`src/rtl/display_pkg.sv`:
```
// Shared constants and types for the game display controller.
// Digit pairs use BLANK to switch a seven-segment digit off.
package display_pkg;

  localparam logic [3:0] BLANK   = 4'hF;
  localparam logic [6:0] MAX_VAL = 7'd99;

  typedef enum logic {
    SRC_TIMER = 1'b0,
    SRC_SCORE = 1'b1
  } src_e;

  typedef enum logic [1:0] {
    IDLE   = 2'd0,
    CONV   = 2'd1,
    COMMIT = 2'd2
  } state_e;

  // Two BCD digits only reach 99, so larger inputs saturate there.
  function automatic logic [6:0] clamp(input logic [6:0] v);
    return (v > MAX_VAL) ? MAX_VAL : v;
  endfunction

endpackage

```
`src/rtl/bin2bcd_seq.sv`:
```
// Iterative double-dabble converter: 7-bit binary to two BCD nibbles.
// Performs one add-3/shift step per clock; done pulses 8 clk after start is taken.
module bin2bcd_seq (
  input  logic       clk,
  input  logic       rst,
  input  logic       start,
  input  logic [6:0] bin,
  output logic       busy,
  output logic       done,
  output logic [3:0] tens,
  output logic [3:0] ones
);

  // {tens, ones, remaining binary bits}
  logic [14:0] sr;
  logic [2:0]  cnt;

  function automatic logic [14:0] dd_step(input logic [14:0] s);
    logic [14:0] a;
    a = s;
    if (a[10:7] >= 4'd5)  a[10:7]  = a[10:7]  + 4'd3;
    if (a[14:11] >= 4'd5) a[14:11] = a[14:11] + 4'd3;
    return {a[13:0], 1'b0};
  endfunction

  // NOTE: clocked state uses non-blocking assignments so every register
  // samples pre-edge values regardless of statement order.
  always_ff @(posedge clk) begin
    if (rst) begin
      sr   <= '0;
      cnt  <= '0;
      busy <= 1'b0;
      done <= 1'b0;
    end else begin
      done <= 1'b0;
      if (!busy) begin
        if (start) begin
          sr   <= {8'd0, bin};
          cnt  <= '0;
          busy <= 1'b1;
        end
      end else if (cnt == 3'd7) begin
        busy <= 1'b0;
        done <= 1'b1;
      end else begin
        sr  <= dd_step(sr);
        cnt <= cnt + 3'd1;
      end
    end
  end

  assign tens = sr[14:11];
  assign ones = sr[10:7];

endmodule

```
`src/rtl/display_ctrl.sv`:
```
// Seven-segment scan controller: scan strobe, shared BCD conversion of score
// and shot clock, leading-zero blanking, clamping and game-over blinking.
module display_ctrl
  import display_pkg::*;
#(
  parameter int SCAN_DIV    = 100000,
  parameter int BLINK_TICKS = 250
) (
  input  logic       clk,
  input  logic       rst,
  input  logic [6:0] timer_val,
  input  logic [6:0] score_val,
  input  logic       game_over,
  output logic       scan_en,
  output logic [3:0] d3,
  output logic [3:0] d2,
  output logic [3:0] d1,
  output logic [3:0] d0,
  output logic       busy
);

  localparam int CW = $clog2(SCAN_DIV);
  localparam int BW = $clog2(BLINK_TICKS + 1);

  localparam logic [1:0] ST_IDLE   = IDLE;
  localparam logic [1:0] ST_CONV   = CONV;
  localparam logic [1:0] ST_COMMIT = COMMIT;

  logic [CW-1:0] pre_cnt;
  logic [BW-1:0] blink_cnt;
  logic          blink_on;

  logic [1:0] state;
  src_e       sel, last_served, pick;
  logic [6:0] t_clamp, s_clamp, snap_t, snap_s, conv_bin;
  logic       req_t, req_s, start;
  logic       conv_busy, conv_done;
  logic [3:0] conv_tens, conv_ones;
  logic [3:0] dig3, dig2, dig1, dig0;

  // Scan strobe is registered: it rises on the edge where the count wraps.
  always_ff @(posedge clk) begin
    if (rst) begin
      pre_cnt <= '0;
      scan_en <= 1'b0;
    end else if (pre_cnt == CW'(SCAN_DIV - 1)) begin
      pre_cnt <= '0;
      scan_en <= 1'b1;
    end else begin
      pre_cnt <= pre_cnt + CW'(1);
      scan_en <= 1'b0;
    end
  end

  assign t_clamp = clamp(timer_val);
  assign s_clamp = clamp(score_val);
  assign req_t   = (t_clamp != snap_t);
  assign req_s   = (s_clamp != snap_s);

  // NOTE: every signal written here gets a default first so no path can
  // leave it unassigned and infer a latch.
  always_comb begin
    pick = SRC_TIMER;
    if (req_t && req_s)
      pick = (last_served == SRC_TIMER) ? SRC_SCORE : SRC_TIMER;
    else if (req_s)
      pick = SRC_SCORE;
  end

  assign start    = (state == ST_IDLE) && (req_t || req_s) && !conv_busy;
  assign conv_bin = (pick == SRC_TIMER) ? t_clamp : s_clamp;

  bin2bcd_seq u_bcd (
    .clk   (clk),
    .rst   (rst),
    .start (start),
    .bin   (conv_bin),
    .busy  (conv_busy),
    .done  (conv_done),
    .tens  (conv_tens),
    .ones  (conv_ones)
  );

  // Snapshots reset to an out-of-range value so both sources convert after reset.
  always_ff @(posedge clk) begin
    if (rst) begin
      state       <= ST_IDLE;
      sel         <= SRC_TIMER;
      last_served <= SRC_SCORE;
      snap_t      <= 7'h7F;
      snap_s      <= 7'h7F;
      busy        <= 1'b0;
      dig3        <= BLANK;
      dig2        <= BLANK;
      dig1        <= BLANK;
      dig0        <= BLANK;
    end else begin
      case (state)
        ST_IDLE: begin
          if (start) begin
            sel <= pick;
            if (pick == SRC_TIMER) snap_t <= t_clamp;
            else                   snap_s <= s_clamp;
            busy  <= 1'b1;
            state <= ST_CONV;
          end
        end
        ST_CONV: begin
          if (conv_done) state <= ST_COMMIT;
        end
        ST_COMMIT: begin
          if (sel == SRC_TIMER) begin
            dig1 <= (conv_tens == 4'd0) ? BLANK : conv_tens;
            dig0 <= conv_ones;
          end else begin
            dig3 <= (conv_tens == 4'd0) ? BLANK : conv_tens;
            dig2 <= conv_ones;
          end
          last_served <= sel;
          busy        <= 1'b0;
          state       <= ST_IDLE;
        end
        default: begin
          busy  <= 1'b0;
          state <= ST_IDLE;
        end
      endcase
    end
  end

  // Blink phase only advances while game_over; releasing it restores digits at once.
  always_ff @(posedge clk) begin
    if (rst || !game_over) begin
      blink_on  <= 1'b1;
      blink_cnt <= '0;
    end else if (scan_en) begin
      if (blink_cnt == BW'(BLINK_TICKS - 1)) begin
        blink_cnt <= '0;
        blink_on  <= ~blink_on;
      end else begin
        blink_cnt <= blink_cnt + BW'(1);
      end
    end
  end

  assign d3 = blink_on ? dig3 : BLANK;
  assign d2 = blink_on ? dig2 : BLANK;
  assign d1 = blink_on ? dig1 : BLANK;
  assign d0 = blink_on ? dig0 : BLANK;

endmodule
```
`config.mk`:
```
export PLATFORM = asap7
export DESIGN_NAME = display_ctrl
export DESIGN_NICKNAME = d
export VERILOG_FILES = /design/src/rtl/display_pkg.sv /design/src/rtl/bin2bcd_seq.sv /design/src/rtl/display_ctrl.sv
export SDC_FILE = /design/constraint.sdc
export NUM_CORES = 1
export LEC_CHECK = 0
export BUFFER_PORTS_ARGS = -buffer_cell BUFx2_ASAP7_75t_R
export CAP_MARGIN = 20
export CORE_MARGIN = 1
export CORE_UTILIZATION = 35
export CORNER = BC
export DETAILED_ROUTE_END_ITERATION = 10
export HOLD_SLACK_MARGIN = 3.0
export PLACE_DENSITY = 0.62
export SLEW_MARGIN = 15
export SYNTH_ARGS = -nofsm -noshare
export SYNTH_HDL_FRONTEND = slang
export SYNTH_HIERARCHICAL = 1
export SYNTH_MINIMUM_KEEP_SIZE = 0
export SYNTH_SLANG_ARGS = --single-unit
```
`constraint.sdc`:
```
# times in ps, capacitances in fF
create_clock -name clk -period 388 [get_ports clk]
set_input_delay 19.4 -clock clk [delete_from_list [all_inputs] [get_ports clk]]
set_output_delay 19.4 -clock clk [all_outputs]
set_load 3 [all_outputs]
```
==> impl_metrics.py, run 1 <==
metrics = {
    "timing": {
        "drv_slew": 0,
        "max-slew-margin-rel_pct": 60.36,
        "setup_violations": 0,
        "fmax_ghz": 3.586,
        "rsz0062_at_grt": "false",
        "post-route-period-util_pct": 71.87,
        "tightest_slew_ps": 126.8,
        "hold_viol": 0,
        "finalSetupTns_ps": 0,
        "setup_slack_ps": 109.1,
        "fin_worst_skew_ps": 3.322,
        "final.min_clock_period_ps": 278.9,
    },
    "clocking": {
        "cts_tree": "built",
        "cts_setup_buffers": 0,
        "clk_latency_ps": 49,
        "cts-root-buf": "BUFx4",
        "htree_levels": 3,
        "clkTransAtPathRegs_ps": 21,
        "clockBufferDepth": 2,
        "cts.sinks": 82,
        "cts_buffers": 9,
        "cts_resized": 0,
    },
    "yosys": {
        "syn_area_um2": 61.95,
        "synth_top_area_share_pct": 38.60,
        "synth_area_per_cell_um2": 0.1288,
        "syn_nets": 498,
        "yosys_warnings": 33,
        "synth_top_area_cell": "DFFHQNx1",
        "synthTopCellsByArea": "DFFHQNx1, NAND2x1, AO21x1, AND2x2, AND3x1",
        "yosysMostFrequentCell": "DFFHQNx1",
        "ys_ff_latch": 82,
        "synthArstFlopShare_pct": 0,
        "synthCells": 481,
        "yosys_most_used_dff": "DFFHQNx1",
        "synth_cell_type_count": 32,
        "synthTopCellsByCount": "DFFHQNx1, NAND2x1, INVx1",
        "ys_seq_area_share_pct": 38.60,
    },
    "place": {
        "dp_hpwl_um": 760.3,
        "io_buffers": 34,
        "place_ws_ps": 95.22,
        "gp_congestion": 0.5280,
    },
    "routing": {
        "vias_per_cell": 6.749,
        "drt_first_pass_iters": 3,
        "drt_wl_total_um": 1062,
        "drtAntennaViolNets": 0,
        "wl_per_cell_um": 1.755,
        "routed-via-count": 4083,
        "drtIter0Drc": 106,
        "drc": 0,
    },
    "floorplan": {
        "die_y_um": 15.30,
        "die_w_um": 15.30,
        "die_area_um2": 234.2,
        "initial_core_util_pct": 36.13,
        "core_area_um2": 171.5,
        "ios": 35,
        "num_rows": 48,
    },
    "grt": {
        "grt_pass1_vias": 3889,
        "grt-ovfl-total": 0,
        "grt_max_degree": 41,
        "grt_use_total_pct": 5.841,
        "grt_pass1_wl_um": 1778,
    },
    "critical_path": {
        "cp-end-kind": "flop",
        "critPathKind": "flop to flop",
        "start_kind": "flop",
        "cp_max_fo": 15,
        "arrival_ps": 327,
        "required_ps": 437,
    },
    "run": {
        "maxCapViolCount": 0,
    },
    "final_layout": {
        "areaGrowthSynthToFinish_pct": 9.321,
        "diodes": 0,
        "drive_gt1_share_pct": 31.24,
        "final_util_pct": 39.50,
        "n_fill_cell": 827,
        "fin_nets": 521,
    },
    "status": {
        "outcome": "complete, no violations",
    },
    "pwr": {
        "vdd_drop_max_v": 0.002799,
        "power.density_nw_per_um2": 9970,
        "leakage_uw": 0.04384,
        "power_uw": 675.2,
    },
    "worst_hold_path": {
        "hp-class": "input port to flop",
    },
}
## stage by stage
stage	area, um^2	std cells	hold WS, ps
floorplan	61.95	481	19.41
global placement	65.11	586	32.89
detailed placement	65.11	586	33.62
CTS	67.72	605	4.001
global route	67.72	605	3.800
finish	67.72	605	6.135
## cells in the final DEF (no fill, tap or decap), types with 12 or more instances in the layout
cell type,synthesis,layout
OA211x2,12,12
OA21x2,19,19
AND3x1,26,26
OR2x2,20,20
AO21x1,34,34
DFFHQNx1,82,82
AND2x2,28,28
OR3x1,25,25
NOR2x1,12,12
OR4x1,15,15
BUFx2,23,37
INVx1,40,40
NAND2x1,65,65
## cells by family (layout without fill, tap and decap cells)
family,after synthesis,after routing,share of synthesized area (%)
compound gates,105,105,19.37
xor+xnor,18,18,4.660
buf+inv,68,96,6.755
flops,82,82,38.60
simple gates,208,208,30.62
## state kept, by name, indices dropped and copies added (netlist names), 3 cells and up
signal     count
pre_cnt       17
u_bcd/sr      15
blink_cnt      8
snap_s         7
snap_t         7
dig0           4
dig1           4
dig2           4
dig3           4
u_bcd/cnt      3
## where the power goes
part,internal (uW),switching [uW],leakage (uW)
combinational,46.4,52.8,0.0300
clock,106,126,0.00162
sequential,333,10.5,0.0122
## final timing paths
kind	startpoint	end	slack, ps	cells past startpoint
setup / recovery	snap_t[4]$_SDFFE_PP1P_	u_bcd/sr[14]$_SDFFE_PP0P_	109	9
hold / removal	timer_val[2]	snap_t[2]$_SDFFE_PP1P_	6	3
setup reg to reg	snap_t[4]$_SDFFE_PP1P_	u_bcd/sr[14]$_SDFFE_PP0P_	109	9
hold reg to reg	dig2[0]$_SDFFE_PP1P_	dig2[0]$_SDFFE_PP1P_	38	1
## worst max-delay path: stages, from the launching register on
cell and delay (ps):
DFFHQNx1 45, XOR2x2 23, AND4x1 13, OR3x1 19, OA211x2 34, AO21x1 25, INVx1 23, OAI21x1 36
AO21x1 25, AO33x2 30
## layout make-up
type	instances	area (um^2)	area share [%]
clock buffer	11	1.473	2.174
clock inverter	5	0.9185	1.356
inverter	41	1.895	2.799
multi-input combinational	331	33.85	49.99
sequential	82	23.91	35.31
tap	96	2.799	4.133
timing repair buffer	39	2.872	4.241
## layer usage
layer / global-route usage (%) / up-vias / routed length, um
M4: 1.984 / 37 / 58
M5: 2.189 / 0 / 36
M3: 11.19 / 131 / 519
M1: - / 1694 / -
M7: 0 / - / 0
M2: 13.22 / 2221 / 448
M6: 0 / 0 / 0
## timing repair
item	4_1_cts	5_1_grt
hold buffers	3	0
hold endpoints to repair	3	0
setup endpoints to repair	0	0
Power figures use the tool's default switching activity.
==> run 2, diff against run 1 <==
clock period = 278 ps   (was 388 ps; I/O delays follow)
==> run 2 against run 1 <==
  * Fmax increased by 5.3%
  * Combinational power increased by 47%
  * Routed wire length increased by 2.3%
  * Highest routed layer unchanged
==> impl_metrics.py, run 2 (synthesis gave the netlist of run 1 again) <==
metrics = {
    "final_layout": {
        "largest_reg_flops": 17,
        "mostFrequentLayoutCells": "DFFHQNx1, NAND2x1, BUFx2",
        "drive_gt1_share_pct": 33.46,
        "layout_commonest_cell": "DFFHQNx1",
        "top_register": "pre_cnt",
        "top_regs": "pre_cnt x17, u_bcd/sr x15, blink_cnt x8",
        "fin_nets": 538,
        "areaGrowthSynthToFinish_pct": 11.74,
        "diodes": 0,
    },
    "grt": {
        "grt-ovfl-total": 0,
        "grt_use_total_pct": 5.935,
        "grt_max_degree": 24,
        "grt_pass1_vias": 4032,
        "grt_pass1_wl_um": 1816,
    },
    "pwr": {
        "switching_share_pct": 25.69,
        "comb_power_share_pct": 14.6,
        "leakage_uw": 0.04557,
        "switchingPower_uw": 255.8,
        "power_uw": 995.8,
        "power.density_nw_per_um2": 14380,
        "p_seq_share_pct": 48.2,
        "power.share.clock_pct": 37.1,
        "p_int_uw": 739.9,
        "vdd_drop_max_v": 0.002984,
    },
    "worst_hold_path": {
        "holdPathStages": 3,
        "hp-class": "input port to flop",
        "hold_end": "state[0]$_SDFFE_PP0P_",
        "hp-start": "rst",
    },
    "clocking": {
        "cts.sinks": 82,
        "cts_buffers": 9,
        "cts_resized": 0,
        "cts_tree": "built",
        "clockBufferDepth": 2,
        "htree_levels": 3,
        "clk_latency_ps": 48,
        "cts-root-buf": "BUFx4",
        "clkTransAtPathRegs_ps": 20,
    },
    "timing": {
        "finalSetupTns_ps": 0,
        "rsz0062_at_grt": "false",
        "hold_viol": 0,
        "final.min_clock_period_ps": 264.8,
        "fmax_ghz": 3.776,
        "post-route-period-util_pct": 95.26,
        "fin_hold_ws_ps": 4.040,
        "tightest_slew_ps": 129.9,
        "fin_worst_skew_ps": 3.292,
        "max-slew-margin-rel_pct": 59.42,
        "drv_slew": 0,
        "setup_slack_ps": 13.19,
        "setup_violations": 0,
    },
    "routing": {
        "drtAntennaViolNets": 0,
        "drc": 0,
        "drtIter0Drc": 136,
        "drt_first_pass_iters": 4,
        "vias_per_cell": 6.711,
        "drt_wl_total_um": 1086,
        "wl_per_cell_um": 1.746,
        "routed-via-count": 4174,
    },
    "critical_path": {
        "arrival_ps": 300,
        "cp_max_fo": 12,
        "start_kind": "flop",
        "ff2ff_setup_slack_ps": 13,
        "required_ps": 313,
        "critPathKind": "flop to flop",
        "worstReg2RegStart": "snap_t[4]$_SDFFE_PP1P_",
        "cp-end-kind": "flop",
        "ff2ff_path_depth": 10,
        "reg2reg_to": "u_bcd/sr[1]$_SDFFE_PP0P_",
    },
    "floorplan": {
        "die_y_um": 15.30,
        "num_rows": 48,
        "core_area_um2": 171.5,
        "ios": 35,
        "die_w_um": 15.30,
        "die_area_um2": 234.2,
        "initial_core_util_pct": 36.13,
    },
    "run": {
        "maxCapViolCount": 0,
    },
    "place": {
        "gp_congestion": 0.5523,
        "io_buffers": 34,
        "dp_hpwl_um": 800.2,
        "place_ws_ps": 16.54,
    },
    "status": {
        "outcome": "complete, no violations",
    },
}
[run 2: changes by cell type in the layout (fill, tap and decap cells not counted), sizes merged]
cell / delta
BUF: +19
CKINVDC: -1
INV: -1
[run 2: worst max-delay path, cell delays in order, from the launching register on]
cell and delay, ps:
DFFHQNx1 46, XOR2x2 24, AND4x1 12, OR3x1 19
OA211x2 34, OAI21x1 32, OR2x2 23, OA21x2 16
NAND2x1 5, OA211x2 28, AOI211x1 11
[run 2: final cells by class]
type	count	area, um^2
clock buffers	13	2.056
clock inverters	3	0.4666
fillers	847	102.2
inverters	41	1.895
multi-input cells	331	33.85
flip-flops and latches	82	23.91
well taps	96	2.799
repair buffers	56	4.243
[run 2: worst max path at each step]
| stage | end | from | cells past startpoint | slack, ps |
|---|---|---|---|---|
| final | u_bcd/sr[1]$_SDFFE_PP0P_ | snap_t[4]$_SDFFE_PP1P_ | 10 | 13 |
| after global routing | u_bcd/sr[1]$_SDFFE_PP0P_ | snap_t[4]$_SDFFE_PP1P_ | 10 | 7 |
| after CTS | u_bcd/sr[1]$_SDFFE_PP0P_ | snap_t[4]$_SDFFE_PP1P_ | 10 | 15 |
| after detailed placement | u_bcd/sr[1]$_SDFFE_PP0P_ | score_val[6] | 11 | 17 |
| after global placement | u_bcd/sr[1]$_SDFFE_PP0P_ | score_val[6] | 11 | 17 |
| after floorplan | pre_cnt[16]$_SDFF_PP0_ | pre_cnt[0]$_SDFF_PP0_ | 7 | 9 |
[run 2: power groups by stage]
stage	Sequential [uW]	Combinational (uW)	Clock, uW
CTS	480	146	375
global placement	497	141	0
global route	480	153	389
detailed placement	498	143	0
floorplan	495	129	0
finish	480	146	370
[run 2: layer usage]
layer	global-route usage [%]	share of wire [%]	wire length (um)	up-vias
M1	-	-	-	1728
M2	13.35	41	448	2255
M3	11.69	49	537	150
M4	1.522	5.8	63	41
M5	2.402	3.4	37	0
M6	0	0	0	0
M7	0	0	0	-
[run 2: timing repair]
action | CTS | global route
hold buffers | 11 | 0
setup buffers | 0 | 0
hold endpoints to repair | 22 | 0
[run 2: metrics by stage]
stage                     cell area [um^2]  cells  util, %
after floorplan                      61.95    481        -
after CTS                            69.23    622    40.37
after global routing                 69.23    622    40.37
final                                69.23    622    40.37
after detailed placement             65.90    595    38.44
after global placement               65.90    595    38.44
==> run 3, diff against run 2 <==
MAX_ROUTING_LAYER = M5   (was unset)
==> run 3 against run 2 <==
  * Clock-buffer cell count up 3
  * Non-clock buffer count decreased by 1
  * First-iteration DRC count shrank 32%
  * Routed wire length shrank 1.1%
  * Critical path depth unchanged
  * Cell count fell by 0.16%
  * Critical path type unchanged
==> impl_metrics.py, run 3 (synthesis gave the netlist of run 1 again) <==
metrics = {
    "final_layout": {
        "fin_area_um2": 69.27,
        "diodes": 0,
        "drive_gt1_share_pct": 33.33,
        "top_register": "pre_cnt",
        "layout_commonest_cell": "DFFHQNx1",
        "fin_nets": 537,
        "regArea_um2": 23.91,
        "multi_input_area_um2": 33.85,
        "largest_reg_flops": 17,
        "mostFrequentLayoutCells": "DFFHQNx1, NAND2x1, BUFx2",
        "n_fill_cell": 836,
        "areaGrowthSynthToFinish_pct": 11.82,
        "top_regs": "pre_cnt x17, u_bcd/sr x15, blink_cnt x8",
        "final_util_pct": 40.40,
    },
    "clocking": {
        "htree_levels": 3,
        "cts.sinks": 82,
        "cts_resized": 0,
        "cts_buffers": 9,
        "cts-root-buf": "BUFx4",
        "cts_tree": "built",
        "clkTransAtPathRegs_ps": 20,
        "clk_latency_ps": 48,
        "clockBufferDepth": 2,
    },
    "routing": {
        "drt_wl_total_um": 1074,
        "drc": 0,
        "drtIter0Drc": 92,
        "dr_wl_m3_um": 534,
        "vias_per_cell": 6.620,
        "drtAntennaViolNets": 0,
        "wl_m2_um": 452,
        "drt_first_pass_iters": 3,
        "wl_per_cell_um": 1.729,
        "routed-via-count": 4111,
        "m4WireLength_um": 52,
    },
    "critical_path": {
        "arrival_ps": 297,
        "cp-end-kind": "flop",
        "reg2reg_to": "u_bcd/sr[1]$_SDFFE_PP0P_",
        "cp_max_fo": 12,
        "start_kind": "flop",
        "critPathKind": "flop to flop",
        "worstReg2RegStart": "snap_t[4]$_SDFFE_PP1P_",
        "ff2ff_setup_slack_ps": 16,
        "ff2ff_path_depth": 10,
        "required_ps": 313,
    },
    "worst_hold_path": {
        "hp-class": "input port to flop",
        "hold_end": "snap_t[6]$_SDFFE_PP1P_",
        "hp-start": "timer_val[6]",
        "holdPathStages": 3,
    },
    "pwr": {
        "p_int_uw": 789.6,
        "p_seq_share_pct": 46.4,
        "power.density_nw_per_um2": 14950,
        "power.share.clock_pct": 39.6,
        "comb_power_share_pct": 14.0,
        "vdd_drop_max_v": 0.004046,
        "switching_share_pct": 23.73,
        "leakage_uw": 0.04587,
        "switchingPower_uw": 245.6,
    },
    "status": {
        "outcome": "complete, no violations",
    },
    "floorplan": {
        "die_w_um": 15.30,
        "initial_core_util_pct": 36.13,
        "core_area_um2": 171.5,
        "die_area_um2": 234.2,
        "die_y_um": 15.30,
        "ios": 35,
        "num_rows": 48,
    },
    "grt": {
        "grt_use_total_pct": 7.571,
        "grt_pass1_wl_um": 1792,
        "grt_pass1_vias": 3984,
        "grt_max_degree": 24,
        "grt-ovfl-total": 0,
    },
    "run": {
        "maxCapViolCount": 0,
    },
    "place": {
        "dp_hpwl_um": 794.8,
        "io_buffers": 34,
        "gp_congestion": 0.6029,
        "placed_area_um2": 65.90,
    },
    "timing": {
        "final.min_clock_period_ps": 262.4,
        "drv_slew": 0,
        "fin_worst_skew_ps": 3.357,
        "tightest_slew_ps": 132.9,
        "setup_violations": 0,
        "rsz0062_at_grt": "false",
        "max-slew-margin-rel_pct": 58.48,
        "fmax_ghz": 3.811,
        "finalSetupTns_ps": 0,
        "post-route-period-util_pct": 94.39,
        "hold_viol": 0,
    },
}
run 3: routing by layer:
layer	share of wire, %	vias up	global-route usage, %
M5	3.3	0	1.904
M1	-	1726	-
M3	50	130	11.79
M2	42	2214	12.75
M4	4.8	41	1.881
M7	0	-	-
M6	0	0	-
run 3: stage by stage:
stage / hold slack [ps] / cells / power, uW / worst slack (ps)
detailed placement: 27.97 / 595 / 640.1 / 16.03
CTS: 3.091 / 620 / 1042 / 16.63
global route: 3.334 / 621 / 1061 / 7.034
finish: 5.015 / 621 / 1035 / 15.61
global placement: 27.72 / 595 / 638.6 / 17.33
floorplan: 13.91 / 481 / 623.6 / 8.970
run 3: timing repair:
action,in CTS,in global routing
setup endpoints to repair,0,0
hold buffers,9,1
hold endpoints to repair,20,1
setup buffers,0,0
run 3: how the worst max path moves through the flow:
stage | cells after the start | to | startpoint
after floorplan | 7 | pre_cnt[16]$_SDFF_PP0_ | pre_cnt[0]$_SDFF_PP0_
after global placement | 11 | u_bcd/sr[1]$_SDFFE_PP0P_ | score_val[6]
after detailed placement | 11 | u_bcd/sr[1]$_SDFFE_PP0P_ | score_val[6]
after CTS | 10 | u_bcd/sr[1]$_SDFFE_PP0P_ | snap_t[4]$_SDFFE_PP1P_
after global routing | 10 | u_bcd/sr[1]$_SDFFE_PP0P_ | snap_t[4]$_SDFFE_PP1P_
final | 10 | u_bcd/sr[1]$_SDFFE_PP0P_ | snap_t[4]$_SDFFE_PP1P_
run 3: cell type report:
type,count,share of cell area (%)
inverters,41,2.736
well taps,96,4.041
multi-input cells,331,48.87
flip-flops and latches,82,34.52
repair buffers,55,6.020
clock buffers,16,3.810
run 3: critical path, stage by stage (launching register included):
cell	delay (ps)
DFFHQNx1	45
XOR2x2	23
AND4x1	13
OR3x1	19
OA211x2	34
OAI21x1	31
OR2x2	23
OA21x2	16
NAND2x1	5
OA211x2	28
AOI211x1	11
run 3: power groups by stage:
stage	Sequential (uW)	Combinational (uW)	Clock, uW
final	480	145	410
after global routing	481	152	428
after CTS	480	145	416
after detailed placement	498	142	0
after global placement	497	141	0
after floorplan	495	129	0
